Note: the PDK is modified. The flow below ran on IHP SG13G2 with a modified .lib file, in which the cells' delays, pin capacitances and power were randomly rescaled. The results are therefore not those of the original IHP SG13G2. The other PDK files (.lef, .gds, wire RC) are unchanged.

File: config.mk
export PLATFORM = ihp-sg13g2
export DESIGN_NAME = alu_serial_ctrl
export DESIGN_NICKNAME = d
export VERILOG_FILES = /design/src/rtl/alu_serial_pkg.sv /design/src/rtl/serial_shreg.sv /design/src/rtl/alu_serial_ctrl.sv
export SDC_FILE = /design/constraint.sdc
export NUM_CORES = 1
export LEC_CHECK = 0
export ABC_AREA = 1
export BUFFER_PORTS_ARGS = -buffer_cell sg13g2_buf_2
export CAP_MARGIN = 20
export CELL_PAD_IN_SITES_DETAIL_PLACEMENT = 0
export CELL_PAD_IN_SITES_GLOBAL_PLACEMENT = 1
export CORE_ASPECT_RATIO = 1.75
export CORE_MARGIN = 30
export CORE_UTILIZATION = 48
export DETAILED_ROUTE_END_ITERATION = 8
export GPL_TIMING_DRIVEN = 0
export LIB_FILES = /design/modified/sg13g2_stdcell_typ_1p20V_25C.lib
export PLACE_DENSITY_LB_ADDON = 0.1
export SLEW_MARGIN = 20
export SYNTH_ARGS = -nofsm -noshare
export SYNTH_HDL_FRONTEND = slang
export SYNTH_SLANG_ARGS = --single-unit
File: constraint.sdc
create_clock -name clk -period 4.55 [get_ports clk]
set_input_delay 0.2275 -clock clk [delete_from_list [all_inputs] [get_ports clk]]
set_output_delay 0.2275 -clock clk [all_outputs]
set_load 0.01 [all_outputs]
File: src/rtl/alu_serial_pkg.sv
// Shared types for the bit-serial ALU sequencer: opcodes, FSM states and opcode helpers.
package alu_serial_pkg;

  typedef enum logic [2:0] {
    OP_AND = 3'b000,
    OP_OR  = 3'b001,
    OP_ADD = 3'b010,
    OP_XOR = 3'b011,
    OP_ILL = 3'b100,
    OP_NOR = 3'b101,
    OP_SUB = 3'b110,
    OP_SLT = 3'b111
  } op_e;

  typedef enum logic [1:0] {
    ST_IDLE = 2'b00,
    ST_RUN  = 2'b01,
    ST_DONE = 2'b10
  } state_e;

  // Arithmetic ops take the slice sum output; logic ops take the slice result mux.
  function automatic logic is_arith(input op_e o);
    return (o == OP_ADD) || (o == OP_SUB) || (o == OP_SLT);
  endfunction

  // Subtract-style ops need carry-in of 1 on bit 0 (two's complement of B).
  function automatic logic is_sub(input op_e o);
    return (o == OP_SUB) || (o == OP_SLT);
  endfunction

endpackage

File: src/rtl/serial_shreg.sv
// Right-shifting register with parallel load; LSB leaves first, new bits enter at the MSB.
module serial_shreg #(
  parameter int WIDTH = 32
) (
  input  logic             clk,
  input  logic             rst_n,
  input  logic             load,
  input  logic             shift_en,
  input  logic [WIDTH-1:0] load_val,
  input  logic             msb_in,
  output logic             lsb_out,
  output logic [WIDTH-1:0] q
);

  always_ff @(posedge clk or negedge rst_n) begin
    if (!rst_n) begin
      q <= '0;
    end else if (load) begin
      q <= load_val;
    end else if (shift_en) begin
      q <= {msb_in, q[WIDTH-1:1]};
    end
  end

  assign lsb_out = q[0];

endmodule

File: src/rtl/alu_serial_ctrl.sv
// Sequencer driving a 1-bit ALU slice LSB-first for a full-width MIPS ALU op.
// Optional macro ALU_SERIAL_OVF_EN adds an overflow output and a signed-correct SLT.
module alu_serial_ctrl
  import alu_serial_pkg::*;
#(
  parameter int WIDTH = 32
) (
  input  logic             clk,
  input  logic             rst_n,
  input  logic             start,
  input  logic [WIDTH-1:0] a,
  input  logic [WIDTH-1:0] b,
  input  logic [2:0]       op,
  output logic             ready,
  output logic             done,
  output logic [WIDTH-1:0] result,
  output logic             zero,
  output logic             illegal,
  output logic             slice_a,
  output logic             slice_b,
  output logic             slice_cin,
  output logic             slice_slt_in,
  output logic [2:0]       slice_op,
  input  logic             slice_s,
  input  logic             slice_cout,
  input  logic             slice_result
`ifdef ALU_SERIAL_OVF_EN
  ,
  output logic             overflow
`endif
);

  localparam int CNT_W = (WIDTH > 1) ? $clog2(WIDTH) : 1;
  localparam logic [CNT_W-1:0] LAST_BIT = CNT_W'(WIDTH - 1);

  state_e           state_q;
  op_e              op_q;
  logic [CNT_W-1:0] cnt_q;
  logic             carry_q;

  logic             run;
  logic             accept;
  logic             a_lsb;
  logic             b_lsb;
  logic [WIDTH-1:0] acc_q;
  logic [WIDTH-1:0] a_unused;
  logic [WIDTH-1:0] b_unused;
  logic             acc_lsb_unused;
  logic             cap_bit;
  logic             ovf_bit;
  logic             set_bit;
  logic [WIDTH-1:0] final_res;

  assign run    = (state_q == ST_RUN);
  assign accept = (state_q == ST_IDLE) && start;

  serial_shreg #(.WIDTH(WIDTH)) u_a_sr (
    .clk      (clk),
    .rst_n    (rst_n),
    .load     (accept),
    .shift_en (run),
    .load_val (a),
    .msb_in   (1'b0),
    .lsb_out  (a_lsb),
    .q        (a_unused)
  );

  serial_shreg #(.WIDTH(WIDTH)) u_b_sr (
    .clk      (clk),
    .rst_n    (rst_n),
    .load     (accept),
    .shift_en (run),
    .load_val (b),
    .msb_in   (1'b0),
    .lsb_out  (b_lsb),
    .q        (b_unused)
  );

  serial_shreg #(.WIDTH(WIDTH)) u_res_sr (
    .clk      (clk),
    .rst_n    (rst_n),
    .load     (accept),
    .shift_en (run),
    .load_val ('0),
    .msb_in   (cap_bit),
    .lsb_out  (acc_lsb_unused),
    .q        (acc_q)
  );

  // Slice inputs are quiet outside RUN so the slice sees reset values in IDLE/DONE.
  always_comb begin
    slice_a   = 1'b0;
    slice_b   = 1'b0;
    slice_cin = 1'b0;
    slice_op  = 3'b000;
    if (run) begin
      slice_a   = a_lsb;
      slice_b   = b_lsb;
      slice_cin = (cnt_q == '0) ? is_sub(op_q) : carry_q;
      slice_op  = (op_q == OP_SUB) ? 3'b111 : 3'(op_q);
    end
  end

  assign slice_slt_in = 1'b0;

  // The last slice bit is still combinational at the DONE edge, so splice it in directly.
  assign cap_bit = is_arith(op_q) ? slice_s : slice_result;
  assign ovf_bit = slice_cin ^ slice_cout;
`ifdef ALU_SERIAL_OVF_EN
  assign set_bit = slice_s ^ ovf_bit;
`else
  assign set_bit = slice_s;
`endif
  assign final_res = (op_q == OP_SLT) ? {{(WIDTH-1){1'b0}}, set_bit}
                                      : {cap_bit, acc_q[WIDTH-1:1]};

  always_ff @(posedge clk or negedge rst_n) begin
    if (!rst_n) begin
      state_q  <= ST_IDLE;
      op_q     <= OP_AND;
      cnt_q    <= '0;
      carry_q  <= 1'b0;
      ready    <= 1'b1;
      done     <= 1'b0;
      result   <= '0;
      zero     <= 1'b1;
      illegal  <= 1'b0;
`ifdef ALU_SERIAL_OVF_EN
      overflow <= 1'b0;
`endif
    end else begin
      case (state_q)
        ST_IDLE: begin
          done <= 1'b0;
          if (start) begin
            op_q    <= op_e'(op);
            cnt_q   <= '0;
            carry_q <= 1'b0;
            ready   <= 1'b0;
            if (op_e'(op) == OP_ILL) begin
              state_q  <= ST_DONE;
              done     <= 1'b1;
              result   <= '0;
              zero     <= 1'b1;
              illegal  <= 1'b1;
`ifdef ALU_SERIAL_OVF_EN
              overflow <= 1'b0;
`endif
            end else begin
              state_q <= ST_RUN;
            end
          end
        end
        ST_RUN: begin
          carry_q <= slice_cout;
          cnt_q   <= cnt_q + 1'b1;
          if (cnt_q == LAST_BIT) begin
            state_q  <= ST_DONE;
            done     <= 1'b1;
            result   <= final_res;
            zero     <= (final_res == '0);
            illegal  <= 1'b0;
`ifdef ALU_SERIAL_OVF_EN
            overflow <= ((op_q == OP_ADD) || (op_q == OP_SUB)) ? ovf_bit : 1'b0;
`endif
          end
        end
        ST_DONE: begin
          state_q <= ST_IDLE;
          done    <= 1'b0;
          ready   <= 1'b1;
        end
        default: begin
          state_q <= ST_IDLE;
          done    <= 1'b0;
          ready   <= 1'b1;
        end
      endcase
    end
  end

endmodule
File: ihp-sg13g2_excerpts/config.mk
# From ihp-sg13g2/config.mk (excerpt)
# A value set with ?= is a default, which the design's own settings replace.
export DONT_USE_CELLS += \
sg13g2_lgcp_1 \
sg13g2_sighold \
sg13g2_slgcp_1 \
sg13g2_dfrbp_2
export IO_PLACER_V ?= Metal2
export IO_PLACER_H ?= Metal3
export CORE_MARGIN ?= 17.5
export PLACE_DENSITY ?= 0.65
export MIN_ROUTING_LAYER    ?= Metal2
export MAX_ROUTING_LAYER    ?= Metal5
File: ihp-sg13g2_excerpts/tech.lef
# From ihp-sg13g2/lef/sg13g2_tech.lef (excerpt)
LAYER Metal2
  TYPE ROUTING ;
  DIRECTION VERTICAL ;
  PITCH 0.48 ;
  WIDTH 0.20 ;
END Metal2
LAYER Metal3
  TYPE ROUTING ;
  DIRECTION HORIZONTAL ;
  PITCH 0.42 ;
  WIDTH 0.20 ;
END Metal3
LAYER Metal4
  TYPE ROUTING ;
  DIRECTION VERTICAL ;
  PITCH 0.48 ;
  WIDTH 0.20 ;
END Metal4
LAYER Metal5
  TYPE ROUTING ;
  DIRECTION HORIZONTAL ;
  PITCH 0.42 ;
  WIDTH 0.20 ;
END Metal5
# From ihp-sg13g2/lef/sg13g2_stdcell.lef (excerpt)
SITE CoreSite
  CLASS CORE ;
  SIZE 0.48 BY 3.78 ;
END CoreSite
File: ihp-sg13g2_excerpts/setRC.tcl
# From ihp-sg13g2/setRC.tcl (excerpt)
# kohm/um and pF/um, for estimates until the routed wires are extracted.
set_layer_rc -layer Metal2 -resistance 2.53519E-03 -capacitance 1.69121E-04
set_layer_rc -layer Metal3 -resistance 1.54329E-03 -capacitance 1.82832E-04
set_layer_rc -layer Metal4 -resistance 6.31424E-04 -capacitance 1.66454E-04
set_layer_rc -layer Metal5 -resistance 6.84051E-04 -capacitance 8.57431E-05
set_wire_rc -signal -resistance 2.07259E-03 -capacitance 1.73072E-04
set_wire_rc -clock -resistance 2.48603E-03 -capacitance 1.44812E-04
File: ihp-sg13g2_excerpts/modified/cells.lib
/* modified .lib (not the original values) */
/* Excerpt of the modified library that the flow read. Cells: for some kinds of gate, the type with
   the most instances after synthesis of run 1. Some cells of the worst setup path after synthesis
   of run 1 are included. Some of that path's arcs have their delay table, with only the index
   points near the path's slews and loads. Where several tables fit an arc's edges, the slowest sets
   its delay; tables that set no delay on this path are left out. The other tables are samples, cut
   to their first index points. Other cells, attributes and tables are omitted. */
/* /design/modified/sg13g2_stdcell_typ_1p20V_25C.lib (modified) */
library (sg13g2_stdcell_typ_1p20V_25C) {
  delay_model : table_lookup;
  capacitive_load_unit (1,pf);
  leakage_power_unit : "1pW";
  time_unit : "1ns";
  voltage_unit : "1V";
  nom_voltage : 1.2;
  power_lut_template (POWER_7x7ds1) {
    variable_1 : input_transition_time;
    variable_2 : total_output_net_capacitance;
  }
  lu_table_template (TIMING_DELAY_7x7ds1) {
    variable_1 : input_net_transition;
    variable_2 : total_output_net_capacitance;
  }
  power_lut_template (passive_POWER_7x1ds1) {
    variable_1 : input_transition_time;
  }
  cell (sg13g2_a21oi_2) {
    area : 14.5152;
    pin (Y) {
      direction : "output";
      function : "!((A1*A2)+B1)";
      max_capacitance : 0.6;
      timing () {
        related_pin : "B1";
        timing_sense : negative_unate;
        timing_type : combinational;
        when : "(A1 * !A2)";
        cell_fall (TIMING_DELAY_7x7ds1) {
          index_1 ("0.0186, 0.0966");
          index_2 ("0.001, 0.0468, 0.078");
          values ( \
            "0.0294597, 0.108647, 0.159523", \
            "0.0580097, 0.176382, 0.231698" \
          );
        }
      }
    }
    pin (A1) {
      direction : "input";
      capacitance : 0.00499921;
    }
    pin (A2) {
      direction : "input";
      capacitance : 0.00522904;
    }
    pin (B1) {
      direction : "input";
      capacitance : 0.00485049;
    }
  }
  cell (sg13g2_a22oi_1) {
    area : 10.8486;
    cell_leakage_power : 174.97;
    pin (Y) {
      direction : "output";
      function : "!((A1*A2)+(B1*B2))";
      max_capacitance : 0.3;
    }
    pin (A1) {
      direction : "input";
      capacitance : 0.0026691;
    }
    pin (A2) {
      direction : "input";
      capacitance : 0.00266229;
    }
    pin (B1) {
      direction : "input";
      capacitance : 0.00261257;
    }
    pin (B2) {
      direction : "input";
      capacitance : 0.00259324;
    }
  }
  cell (sg13g2_and2_1) {
    area : 9.072;
    cell_leakage_power : 228.433;
    pin (X) {
      direction : "output";
      function : "(A*B)";
      max_capacitance : 0.3;
    }
    pin (A) {
      direction : "input";
      capacitance : 0.00272054;
    }
    pin (B) {
      direction : "input";
      capacitance : 0.00271365;
    }
  }
  cell (sg13g2_and2_2) {
    area : 10.8864;
    pin (X) {
      direction : "output";
      function : "(A*B)";
      max_capacitance : 0.6;
      timing () {
        related_pin : "B";
        timing_sense : positive_unate;
        timing_type : combinational;
        cell_rise (TIMING_DELAY_7x7ds1) {
          index_1 ("0.0186, 0.0966");
          index_2 ("0.001, 0.0468, 0.078");
          values ( \
            "0.0976113, 0.185566, 0.235318", \
            "0.135584, 0.224337, 0.274149" \
          );
        }
      }
    }
    pin (A) {
      direction : "input";
      capacitance : 0.00271634;
    }
    pin (B) {
      direction : "input";
      capacitance : 0.00273195;
    }
  }
  cell (sg13g2_buf_1) {
    area : 7.2576;
    cell_leakage_power : 135.69;
    pin (X) {
      direction : "output";
      function : "A";
      max_capacitance : 0.3;
    }
    pin (A) {
      direction : "input";
      capacitance : 0.00258026;
    }
  }
  cell (sg13g2_buf_8) {
    area : 23.5872;
    pin (X) {
      direction : "output";
      function : "A";
      max_capacitance : 2.4;
      timing () {
        related_pin : "A";
        timing_sense : positive_unate;
        timing_type : combinational;
        cell_fall (TIMING_DELAY_7x7ds1) {
          index_1 ("0.0186, 0.0966, 0.174");
          index_2 ("0.001, 0.1872");
          values ( \
            "0.0668232, 0.136299", \
            "0.10621, 0.176968", \
            "0.132433, 0.205485" \
          );
        }
      }
    }
    pin (A) {
      direction : "input";
      capacitance : 0.00976499;
    }
  }
  cell (sg13g2_dfrbpq_1) {
    area : 48.9888;
    cell_leakage_power : 806.615;
    pin (Q) {
      direction : "output";
      function : "IQ";
      max_capacitance : 0.3;
      timing () {
        related_pin : "CLK";
        timing_sense : non_unate;
        timing_type : rising_edge;
        cell_rise (TIMING_DELAY_7x7ds1) {
          index_1 ("0.0186, 0.0966");
          index_2 ("0.001, 0.0234, 0.039");
          values ( \
            "0.253225, 0.358921, 0.429093", \
            "0.31409, 0.420717, 0.491077" \
          );
        }
      }
    }
    pin (CLK) {
      direction : "input";
      capacitance : 0.00304665;
      internal_power () {
        rise_power (passive_POWER_7x1ds1) {
          index_1 ("0.0186, 0.0966, 0.174");
          values ( \
            "0.00972118, 0.00938124, 0.00940447" \
          );
        }
      }
    }
    pin (D) {
      direction : "input";
      capacitance : 0.00156158;
    }
    pin (RESET_B) {
      direction : "input";
      capacitance : 0.00559533;
    }
    ff (IQ,IQN) {
      clear : "RESET_B'";
      clocked_on : "CLK";
      next_state : "D";
    }
  }
  cell (sg13g2_inv_1) {
    area : 5.4432;
    cell_leakage_power : 97.0249;
    pin (Y) {
      direction : "output";
      function : "!(A)";
      max_capacitance : 0.3;
      internal_power () {
        related_pin : "A";
        rise_power (POWER_7x7ds1) {
          index_1 ("0.0186, 0.0966, 0.174");
          index_2 ("0.001, 0.0234, 0.039");
          values ( \
            "0.0013969, 0.00179633, 0.00179084", \
            "0.00139649, 0.00157398, 0.00164451", \
            "0.00156529, 0.00152274, 0.00156534" \
          );
        }
      }
    }
    pin (A) {
      direction : "input";
      capacitance : 0.0029248;
    }
  }
  cell (sg13g2_inv_2) {
    area : 7.2576;
    pin (Y) {
      direction : "output";
      function : "!(A)";
      max_capacitance : 0.6;
      timing () {
        related_pin : "A";
        timing_sense : negative_unate;
        timing_type : combinational;
        cell_fall (TIMING_DELAY_7x7ds1) {
          index_1 ("0.0186, 0.0966");
          index_2 ("0.001, 0.0468");
          values ( \
            "0.0230127, 0.095317", \
            "0.0455101, 0.155941" \
          );
        }
      }
    }
    pin (A) {
      direction : "input";
      capacitance : 0.00578838;
    }
  }
  cell (sg13g2_mux2_1) {
    area : 18.144;
    cell_leakage_power : 519.775;
    pin (X) {
      direction : "output";
      function : "(!S*A0)+(S*A1)";
      max_capacitance : 0.3;
      timing () {
        related_pin : "A0";
        timing_sense : positive_unate;
        timing_type : combinational;
        cell_rise (TIMING_DELAY_7x7ds1) {
          index_1 ("0.0186, 0.0966, 0.174");
          index_2 ("0.001, 0.0234");
          values ( \
            "0.074652, 0.141382", \
            "0.108209, 0.175254", \
            "0.131045, 0.198933" \
          );
        }
      }
    }
    pin (A0) {
      direction : "input";
      capacitance : 0.00275274;
    }
    pin (A1) {
      direction : "input";
      capacitance : 0.00285576;
    }
    pin (S) {
      direction : "input";
      capacitance : 0.00499981;
    }
  }
  cell (sg13g2_nand2_1) {
    area : 7.2576;
    cell_leakage_power : 120.243;
    pin (Y) {
      direction : "output";
      function : "!(A*B)";
      max_capacitance : 0.3;
    }
    pin (A) {
      direction : "input";
      capacitance : 0.0024819;
    }
    pin (B) {
      direction : "input";
      capacitance : 0.00256118;
    }
  }
  cell (sg13g2_nand2b_2) {
    area : 14.5152;
    pin (Y) {
      direction : "output";
      function : "!(!A_N*B)";
      max_capacitance : 0.6;
      timing () {
        related_pin : "B";
        timing_sense : negative_unate;
        timing_type : combinational;
        cell_fall (TIMING_DELAY_7x7ds1) {
          index_1 ("0.0966, 0.174, 0.3294");
          index_2 ("0.001, 0.0468");
          values ( \
            "0.0825323, 0.289639", \
            "0.102414, 0.350633", \
            "0.129396, 0.446593" \
          );
        }
      }
    }
    pin (A_N) {
      direction : "input";
      capacitance : 0.00189172;
    }
    pin (B) {
      direction : "input";
      capacitance : 0.00482947;
    }
  }
  cell (sg13g2_nor2_1) {
    area : 7.2576;
    cell_leakage_power : 111.117;
    pin (Y) {
      direction : "output";
      function : "!(A+B)";
      max_capacitance : 0.3;
    }
    pin (A) {
      direction : "input";
      capacitance : 0.00325353;
    }
    pin (B) {
      direction : "input";
      capacitance : 0.00312339;
    }
  }
  cell (sg13g2_nor2_2) {
    area : 10.8864;
    pin (Y) {
      direction : "output";
      function : "!(A+B)";
      max_capacitance : 0.3;
      timing () {
        related_pin : "B";
        timing_sense : negative_unate;
        timing_type : combinational;
        cell_rise (TIMING_DELAY_7x7ds1) {
          index_1 ("0.0186, 0.0966");
          index_2 ("0.001, 0.0234, 0.039");
          values ( \
            "0.0316821, 0.101304, 0.147874", \
            "0.0526166, 0.135907, 0.183524" \
          );
        }
      }
    }
    pin (A) {
      direction : "input";
      capacitance : 0.00620955;
    }
    pin (B) {
      direction : "input";
      capacitance : 0.00599662;
    }
  }
  cell (sg13g2_o21ai_1) {
    area : 9.072;
    cell_leakage_power : 226.686;
    pin (Y) {
      direction : "output";
      function : "!((A1+A2)*B1)";
      max_capacitance : 0.3;
      timing () {
        related_pin : "A2";
        timing_sense : negative_unate;
        timing_type : combinational;
        cell_rise (TIMING_DELAY_7x7ds1) {
          index_1 ("0.0186, 0.0966");
          index_2 ("0.001, 0.0234");
          values ( \
            "0.0666715, 0.246655", \
            "0.100203, 0.287271" \
          );
        }
      }
      internal_power () {
        related_pin : "B1";
        rise_power (POWER_7x7ds1) {
          index_1 ("0.0186, 0.0966");
          index_2 ("0.001, 0.0234");
          values ( \
            "0.00162257, 0.00211461", \
            "0.00147563, 0.00188848" \
          );
        }
      }
    }
    pin (A1) {
      direction : "input";
      capacitance : 0.00273096;
    }
    pin (A2) {
      direction : "input";
      capacitance : 0.00270589;
    }
    pin (B1) {
      direction : "input";
      capacitance : 0.0025998;
    }
  }
  cell (sg13g2_tielo) {
    area : 7.2576;
    cell_leakage_power : 74.0454;
    pin (L_LO) {
      direction : "output";
      function : "0";
    }
  }
}
(results with the modified .lib)
== Word-level counts from Yosys, hierarchy flattened ==
Index checks and enable logic that the tools add are counted.
Operators by class
  add/sub/neg operators: 1
  eq/ne operators: 9
  multiplexer cells: 37
  bitwise gates (word level): 1
  reductions and logical operators: 14
Operators by type and width (count)
  $mux 32: 10
  $pmux 32 s2: 1
  $logic_not 32->1: 1
  $mux 1: 13
  $pmux 1 s2: 5
  $pmux 5 s2: 1
  $eq 3x3->1 const B: 3
  $reduce_and 2->1: 4
  $mux 2: 3
  $mux 3: 2
  $add 5x1->5 const B: 1
  $eq 5x5->1 const B: 1
  $logic_not 5->1: 1
  $mux 5: 1
  $ne 2x1->1 const B: 2
  $pmux 2 s2: 1
  $reduce_and 4->1: 1
  $reduce_bool 2->1: 2
  $eq 3x2->1 const B: 1
  $logic_or 1x1->1: 3
  $eq 2x1->1 const B: 1
  $logic_not 2->1: 1
  $ne 2x2->1 const B: 1
  $logic_and 1x1->1: 1
  $not 1->1: 1
Storage, ports and cells
  register bits: 143
  word-level logic and storage cells: 74

== Depth between registers and ports, before layout ==
Gate-level depths: netlist of run 1.
  depth in word-level cells: 8
  gate-level depth with buffers: 10
  depth with buffers taken out: 9

== By module ==
From an unflattened synthesis of run 1, not the netlist that was laid out.
Second synthesis, totals
  cells, all modules: 972
  area total of the unflattened synthesis: 13782.1 µm²
Modules (own cells, without submodules)
  serial_shreg: times used 3, cells each 235, area each 3184.3 µm², sequential area each 1567.6 µm²
  alu_serial_ctrl: times used 1, cells each 267, area each 4229.3 µm², sequential area each 2302.5 µm²

== Least setup slack after synthesis of run 1 ==
Ideal clock, no wire load.
  kind: reg2reg
  start: register cnt_q[0]
  end: register result[10]
  data arrival time: 1.377 ns
  slack: 2.967 ns
  cell stages (with the launch flop): 11
  buffers on the path: 2
  clock period less this slack: 1.583 ns
  path through: dfrbpq_1 -> and2_2 -> nand2_2 -> nor2_2 -> inv_2 -> o21ai_1 -> nand2b_2 -> buf_8 -> buf_16 -> a21oi_2 -> a21oi_2
On the way
  longest elaborated chain between the ends: 3
RTL lines
  start, declared: RTL line alu_serial_ctrl.sv:38  | logic [CNT_W-1:0] cnt_q;
  start signal, assigned: RTL line alu_serial_ctrl.sv:156  | cnt_q <= cnt_q + 1'b1;
  $eq 5x5->1: RTL line alu_serial_ctrl.sv:157  | if (cnt_q == LAST_BIT) begin
  $ne 2x1->1 (no line)
  $reduce_and 4->1 (no line)
  end signal, assigned: RTL line alu_serial_ctrl.sv:160  | result <= final_res;
  end, declared: RTL line alu_serial_ctrl.sv:16  | output logic [WIDTH-1:0] result,
No other way between the ends.
A chain may end at the register's enable or synchronous reset.

== Worst setup path after layout of run 1 ==
  start: register state_q[0]
  end: output slice_op[0]
On the way
  longest elaborated chain between the ends: 2
RTL lines
  start, declared: RTL line alu_serial_ctrl.sv:36  | state_e state_q;
  start signal, assigned: RTL line alu_serial_ctrl.sv:119  | state_q <= ST_IDLE;
  start signal, assigned: RTL line alu_serial_ctrl.sv:141  | state_q <= ST_DONE;
  start signal, assigned: RTL line alu_serial_ctrl.sv:150  | state_q <= ST_RUN;
  $eq 2x1->1: RTL line alu_serial_ctrl.sv:54  | assign run = (state_q == ST_RUN);
  $mux 3: RTL line alu_serial_ctrl.sv:96  | if (run) begin
  end, declared: RTL line alu_serial_ctrl.sv:23  | output logic [2:0] slice_op,
No other way between the ends.

== Use of the excerpt's cells after synthesis of run 1 ==
Cells by type
  dfrbpq_1: count 142, area 6956.4 µm²
  inv_1: count 126, area 685.8 µm²
  o21ai_1: count 114, area 1034.2 µm²
  a22oi_1: count 62, area 672.6 µm²
  nand2_1: count 48, area 348.4 µm²
  nor2_1: count 34, area 246.8 µm²
  buf_1: count 28, area 203.2 µm²
  a21oi_2: count 26, area 377.4 µm²
  mux2_1: count 16, area 290.3 µm²
  buf_8: count 4, area 94.3 µm²
  inv_2: count 4, area 29.0 µm²
  nor2_2: count 2, area 21.8 µm²
  and2_1: count 2, area 18.1 µm²
  nand2b_2: count 1, area 14.5 µm²
  and2_2: count 1, area 10.9 µm²
  tielo: count 1, area 7.3 µm²
  types not in the excerpt (10): count 59, area 675.0 µm²
  all cells: count 670, area 11686.0 µm²

== Slew, load and delay along the worst setup path after synthesis of run 1 ==
Ideal clock, no wire load.
Launch
  kind: reg2reg
  clock arrival at the launching flip-flop: 0.0000 ns
Arc by arc
  dfrbpq_1: pins CLK->Q, edge in and out rise->rise, input slew 0.0000 ns, load capacitance 0.0115 pF, arc delay 0.2880 ns, arrival at the output 0.2880 ns
  and2_2: pins B->X, edge in and out rise->rise, input slew 0.0929 ns, load capacitance 0.0107 pF, arc delay 0.1525 ns, arrival at the output 0.4405 ns
  nand2_2: pins A->Y, edge in and out rise->fall, input slew 0.0474 ns, load capacitance 0.0115 pF, arc delay 0.1027 ns, arrival at the output 0.5432 ns
  nor2_2: pins B->Y, edge in and out fall->rise, input slew 0.0896 ns, load capacitance 0.0116 pF, arc delay 0.0896 ns, arrival at the output 0.6328 ns
  inv_2: pins A->Y, edge in and out rise->fall, input slew 0.0776 ns, load capacitance 0.0026 pF, arc delay 0.0435 ns, arrival at the output 0.6762 ns
  o21ai_1: pins A2->Y, edge in and out fall->rise, input slew 0.0274 ns, load capacitance 0.0135 pF, arc delay 0.1711 ns, arrival at the output 0.8474 ns
  nand2b_2: pins B->Y, edge in and out rise->fall, input slew 0.1913 ns, load capacitance 0.0096 pF, arc delay 0.1535 ns, arrival at the output 1.0009 ns
  buf_8: pins A->X, edge in and out fall->fall, input slew 0.1168 ns, load capacitance 0.0942 pF, arc delay 0.1488 ns, arrival at the output 1.1497 ns
  buf_16: pins A->X, edge in and out fall->fall, input slew 0.0559 ns, load capacitance 0.0473 pF, arc delay 0.0945 ns, arrival at the output 1.2442 ns
  a21oi_2: pins B1->Y, edge in and out fall->rise, input slew 0.0275 ns, load capacitance 0.0050 pF, arc delay 0.0810 ns, arrival at the output 1.3252 ns
  a21oi_2: pins B1->Y, edge in and out rise->fall, input slew 0.0752 ns, load capacitance 0.0016 pF, arc delay 0.0515 ns, arrival at the output 1.3767 ns
End of the path
  data arrival time: 1.3767 ns
  data required time: 4.3439 ns
  slack: 2.9671 ns

(results with the modified .lib)
==> results.toml, run 1 <==
[floorplan]
rows = 54
taps = 0
placeableCoreArea_um2 = 24000
dieArea_um2 = 47400
die_h_um = 266
die_x_um = 178
ioPinCount = 116
start_util = 0.487

[global_routing]
grt_max_degree = 17
first_global_vias = 5601
grt_pass1_wl_mm = 40.5
grt_overflow = 0
grtUsageTotal = 0.0762
antenna_found_initial = 0

[routing]
drcViolationCount = 0
viasPerCell = 5.97
ant_nets = 0
metal2_length_mm = 15.0
num_vias = 5430
first_pass_iters = 5
drtIter0Drc = 312
routed_wl_mm = 26.8
dr_wl_metal3_mm = 11.3
wire_per_inst_um = 29.5
dr.max_layer_used = "Metal4"
wl_metal4_um = 605

[worst_setup_path]
cp_max_fo = 8
critPathLaunchType = "flop"
crit_path_end_kind = "primary output"
required_ns = 4.32
crit_arrival_ns = 2.44
path_class = "reg -> out"

[clock_network]
ctsResizeCount = 0
clk_pin_slew_worst_paths_ns = 0.03
cts_hold_buf = 0
ctsLongestPathBuffers = 3
h-tree-depth = 5
cts_tree = "built"
numClockSinks = 142
cts_setup_buffers = 0
cts_root_buffer = "buf_8"
numCtsBuffers = 49
clock_latency_ns = 0.42

[yosys]
syn_avg_cell_area_um2 = 17.4
post-synth-top-area-fraction = 0.595
synth_top_area_cell = "dfrbpq_1"
synth.net_count = 743
yosysWarnings = 1
synthCells = 670
syn-cell-area_um2 = 11700
yosysUniqueCellTypes = 26
yosys_register_bits = 142
synthTopCellsByArea = "dfrbpq_1, o21ai_1, inv_1, a22oi_1, a21oi_2"
yosysSeqAreaShare = 0.595

[timing]
grt_setup_unrepaired = "false"
drv_fanout = 1
worst_hold_slack_ns = 0.0621
hold_viol = 0
finalSetupViolations = 0
slew_headroom = 0.834
period_needed_ns = 2.66
finalSetupTns_ns = 0
worstMarginPinSlew_ns = 0.417
finalCritPeriodShare = 0.585
fmax_mhz = 376
drv_slew = 0
fin_skew_ns = 0.00805

[placement]
io_buffers = 114
gp_congestion = 0.550
place_hpwl_mm = 21.0

[power_and_ir_drop]
leakage_nw = 904
ir_drop_mv = 3.33
power_density_nw_per_um2 = 337

[layout]
areaGrowthSynthToFinish_pct = 26.7
drive_above_1_share = 0.252
diodes = 0
nets = 971

[run_status]
status = "finished, violations left"
violations = "fanout limit"

[hold_path]
min_path_type = "in -> reg"

[run]
cap_violations = 0
==> stage by stage <==
| stage | cells | power (mW) | area [um2] | setup slack [ns] | utilization |
|---|---|---|---|---|---|
| finish | 910 | 4.99 | 14800 | 1.89 | 0.617 |
| global route | 910 | 5.26 | 14800 | 1.58 | 0.617 |
| CTS | 910 | 5.02 | 14800 | 1.77 | 0.617 |
| detailed placement | 847 | 3.62 | 13200 | 2.15 | 0.549 |
| global placement | 784 | 3.48 | 12700 | 1.76 | 0.530 |
| floorplan | 670 | 3.08 | 11700 | 2.97 | - |
==> cell type report <==
| cell class | count | area [um2] |
|---|---|---|
| Multi-Input combinational cell | 354 | 3490 |
| Fill cell | 1238 | 9190 |
| Sequential cell | 142 | 6960 |
| Clock buffer | 63 | 1630 |
| Timing Repair Buffer | 177 | 1490 |
| Inverter | 131 | 733 |
| Tie cell | 1 | 7.26 |
| Buffer | 42 | 497 |
==> registers in the layout, indices dropped and copies added, names as in the netlist, 2 cells and up <==
register	flops
result	32
u_a_sr.q	32
u_b_sr.q	32
u_res_sr.q	31
cnt_q	5
op_q	3
state_q	2
==> cell families after synthesis <==
group | synth area share
flops | 0.595
other cells | 0.000621
mux | 0.0248
simple gates | 0.0838
buf+inv | 0.105
compound gates | 0.190
==> report_power, final <==
part	switching [mW]	total (mW)	internal [mW]
Combinational	0.844	1.39	0.541
Clock	0.487	1.39	0.905
Sequential	0.143	2.22	2.07
==> synth_stat cells <==
master	n
dfrbpq_1	142
inv_1	126
o21ai_1	114
a22oi_1	62
nand2_1	48
nor2_1	34
buf_1	28
nor3_1	27
a21oi_2	26
mux2_1	16
a21oi_1	11
buf_2	7
buf_8	4
inv_2	4
a21o_1	3
buf_16	3
and2_1	2
nand2_2	2
nand3_1	2
nor2_2	2
nor2b_1	2
and2_2	1
inv_8	1
nand2b_2	1
nor3_2	1
tielo	1
==> final timing paths <==
kind | startpoint | end | slack [ns] | depth (start not counted)
worst max-delay path | state_q[0]$_DFFE_PN0P_ | slice_op[0] | 1.89 | 9
worst min-delay path | b[31] | u_b_sr.q[31]$_DFFE_PN0P_ | 0.06 | 3
worst max register to register | op_q[2]$_DFFE_PN0P_ | zero$_DFFE_PN1P_ | 2.16 | 11
worst min register to register | result[13]$_DFFE_PN0P_ | result[13]$_DFFE_PN0P_ | 0.45 | 1
max in group asynchronous | rst_n | u_res_sr.q[18]$_DFFE_PN0P_ | 3.35 | 5
min in group asynchronous | rst_n | u_b_sr.q[31]$_DFFE_PN0P_ | 0.51 | 3
==> routing by layer <==
metal | vias up | track usage
Metal5 | - | 0
Metal1 | 2805 | -
Metal2 | 2519 | 0.201
Metal4 | 0 | 0
Metal3 | 106 | 0.112
==> cells in the final DEF, fill, tap and decap left out, drive strengths merged <==
master / n
buf: 282
tielo: 1
nand2b: 1
nor3: 28
dfrbpq: 142
a22oi: 62
nand3: 2
nor2b: 2
a21o: 3
a21oi: 37
inv: 131
nand2: 50
mux2: 16
o21ai: 114
nor2: 36
and2: 3
==> critical path: stages, from the launching register on <==
cell	delay [ns]
dfrbpq_1	0.29
nor2b_1	0.17
buf_2	0.14
buf_1	0.24
inv_1	0.22
buf_1	0.24
buf_1	0.17
buf_1	0.20
a21oi_1	0.21
buf_2	0.15
Note: power is estimated with default switching activity, not from simulation.
==> run 2, diff against run 1 <==
- ABC_AREA: 1 -> 0
- CORE_UTILIZATION: 48 -> 45
- clock period: 4.55 -> 2.7 ns (I/O delays scaled with it)
(results with the modified .lib)
==> run 2 against run 1 <==
Against the previous run: the flow still finishes with violations (fanout limit); sequential power rose by 78%; flip-flop and latch count stayed put; power up 58%; highest routed layer is now Metal5.
==> results.toml, run 2 <==
[timing]
worstMarginPinSlew_ns = 0.371
period_needed_ns = 2.43
drv_fanout = 1
slew_headroom = 0.852
fmax_mhz = 412
grt_setup_unrepaired = "false"
drv_slew = 0
hold_viol = 0
fin_skew_ns = 0.00440
worst_hold_slack_ns = 0.0163
worst_slack_ns = 0.270
finalCritPeriodShare = 0.900
finalSetupViolations = 0
finalSetupTns_ns = 0

[layout]
layout_common_cells = "nand2_1, buf_2, dfrbpq_1"
areaGrowthSynthToFinish_pct = 32.8
nets = 983
mostFrequentLayoutCell = "nand2_1"
diodes = 0
drive_above_1_share = 0.229
top_regs = "result (32), u_a_sr.q (32), u_b_sr.q (32)"

[global_routing]
antenna_found_initial = 0
grtUsageTotal = 0.0751
grt_max_degree = 17
grt_pass1_wl_mm = 40.6
first_global_vias = 5710
grt_overflow = 0

[yosys]
syn-cell-area_um2 = 11300
synthMuxAreaShare = 0.00480
synth_top_area_cell = "dfrbpq_1"
synth_comb_area_leader = "simple AND/OR/NAND/NOR gates"
synth_ff_type = "dfrbpq_1"
synthTopCellsByArea = "dfrbpq_1, nand2_1, a22oi_1, o21ai_1, buf_2"
yosys.area_share.simple = 0.186
synth_common_cells = "nand2_1, dfrbpq_1, a22oi_1"
yosysWarnings = 1
yosysSeqAreaShare = 0.614
yosys_register_bits = 142
synthCells = 643
synth.net_count = 716
syn_avg_cell_area_um2 = 17.6
yosysUniqueCellTypes = 28
synth_compound_area_frac = 0.135
post-synth-top-area-fraction = 0.614
synth-xor-area-share = 0.00256
synth.most_common_cell = "nand2_1"

[clock_network]
ctsResizeCount = 0
cts_root_buffer = "buf_8"
numClockSinks = 142
cts_tree = "built"
clk_pin_slew_worst_paths_ns = 0.03
ctsLongestPathBuffers = 3
h-tree-depth = 5
numCtsBuffers = 49
clock_latency_ns = 0.41

[routing]
first_pass_iters = 4
drtIter0Drc = 228
routed_wl_mm = 26.9
drcViolationCount = 0
viasPerCell = 5.93
num_vias = 5468
ant_nets = 0
wire_per_inst_um = 29.2

[power_and_ir_drop]
pwr-share-clk = 0.299
leakage_nw = 948
p_seq_frac = 0.501
power_density_nw_per_um2 = 523
ir_drop_mv = 10.9
switching_share = 0.262
comb_power_share = 0.200
intPower_mw = 5.82
p_switching_mw = 2.06

[floorplan]
die_h_um = 270
ioPinCount = 116
dieArea_um2 = 48600
rows = 55
start_util = 0.456
die_x_um = 180
taps = 0
placeableCoreArea_um2 = 24800

[worst_setup_path]
critPathMaxStageDelay_ns = 0.35
r2r-end = "result[13]$_DFFE_PN0P_"
critPathSlowestCell = "dfrbpq_1"
reg2reg_depth = 10
r2r-start = "cnt_q[0]$_DFFE_PN0P_"
crit_chain = "nor2b_1 > buf_2 > buf_2 > buf_1 > buf_2 > buf_1 > buf_2 > buf_1 > and2_1 > buf_2"
crit_path_end_kind = "primary output"
cp-startpoint = "state_q[0]$_DFFE_PN0P_"
path_class = "reg -> out"
cp_max_fo = 8
crit_top_cell = "buf_2"
crit_arrival_ns = 2.29
critPathLaunchType = "flop"
rrSetupSlack_ns = 0.64
required_ns = 2.57

[hold_path]
holdPathStages = 3
min_to = "u_a_sr.q[26]$_DFFE_PN0P_"
min_path_type = "in -> reg"
worstHoldStart = "a[26]"

[run_status]
status = "finished, violations left"
violations = "fanout limit"

[placement]
gp_congestion = 0.546
io_buffers = 114
place_hpwl_mm = 20.9
pre_cts_ws_ns = 0.646

[run]
cap_violations = 0
-- run 2: cell types whose count changed in the layout (fill, tap and decap cells not counted), sizes merged, moves of 14 or more --
cell         delta
nand3          +22
a21o           +14
a21oi          -33
inv           -103
dlygate4sd3    +35
nand2         +141
nor2           -25
o21ai          -54
-- run 2: power by group through the flow --
stage	clock network, mW	registers, mW	logic [mW]
final	2.36	3.95	1.58
after global routing	2.48	4.02	1.79
after CTS	2.37	3.96	1.60
after detailed placement	0	3.97	1.57
after global placement	0	3.96	1.45
after floorplan	0	3.89	0.887
-- run 2: cell families after synthesis --
family | Yosys count
simple gates | 269
flops | 142
other cells | 1
mux | 3
compound gates | 148
xor+xnor | 2
buf+inv | 78
-- run 2: repair_timing --
item / CTS / global route
hold buffers: 33 / 2
setup buffers: 0 / 0
setup endpoints to repair: 0 / 0
endpoints found under the hold margin: 33 / 2
-- run 2: per-stage QoR --
stage	power [mW]	cell area [um2]	instances	utilization
2_1_floorplan	4.78	11300	643	-
3_3_place_gp	5.40	12400	757	0.498
3_5_place_dp	5.54	12900	823	0.517
4_1_cts	7.94	15000	919	0.605
5_1_grt	8.29	15100	922	0.606
6_report	7.88	15100	922	0.606
-- run 2: final cells by class --
type / count / area (um2)
flip-flops and latches: 142 / 6960
multi-input cells: 422 / 3720
inverters: 28 / 152
repair buffers: 216 / 2090
plain buffers: 50 / 497
clock buffers: 63 / 1630
fillers: 1332 / 9790
tie cells: 1 / 7.26
-- run 2: worst max path at each step --
stage                                             to  slack (ns)
after floorplan                     zero$_DFFE_PN1P_        1.27
final                                        slice_a        0.27
after CTS                                    slice_a        0.22
after global routing                         slice_a        0.03
after detailed placement  u_res_sr.q[28]$_DFFE_PN0P_        0.65
after global placement        result[22]$_DFFE_PN0P_        0.03
-- run 2: layer usage --
metal / GRT usage / wire length, um / vias to the layer above
Metal1: - / - / 2853
Metal2: 0.203 / 15500 / 2522
Metal3: 0.106 / 10800 / 89
Metal4: 0.00182 / 644 / 4
Metal5: 0 / 8 / -
-- run 2: worst max-delay path: cells and delay by family, from the launching register on --
family,cells,cell delay [ns]
and+or+nand+nor,2,0.29
buffers and inverters,8,1.25
DFF,1,0.35
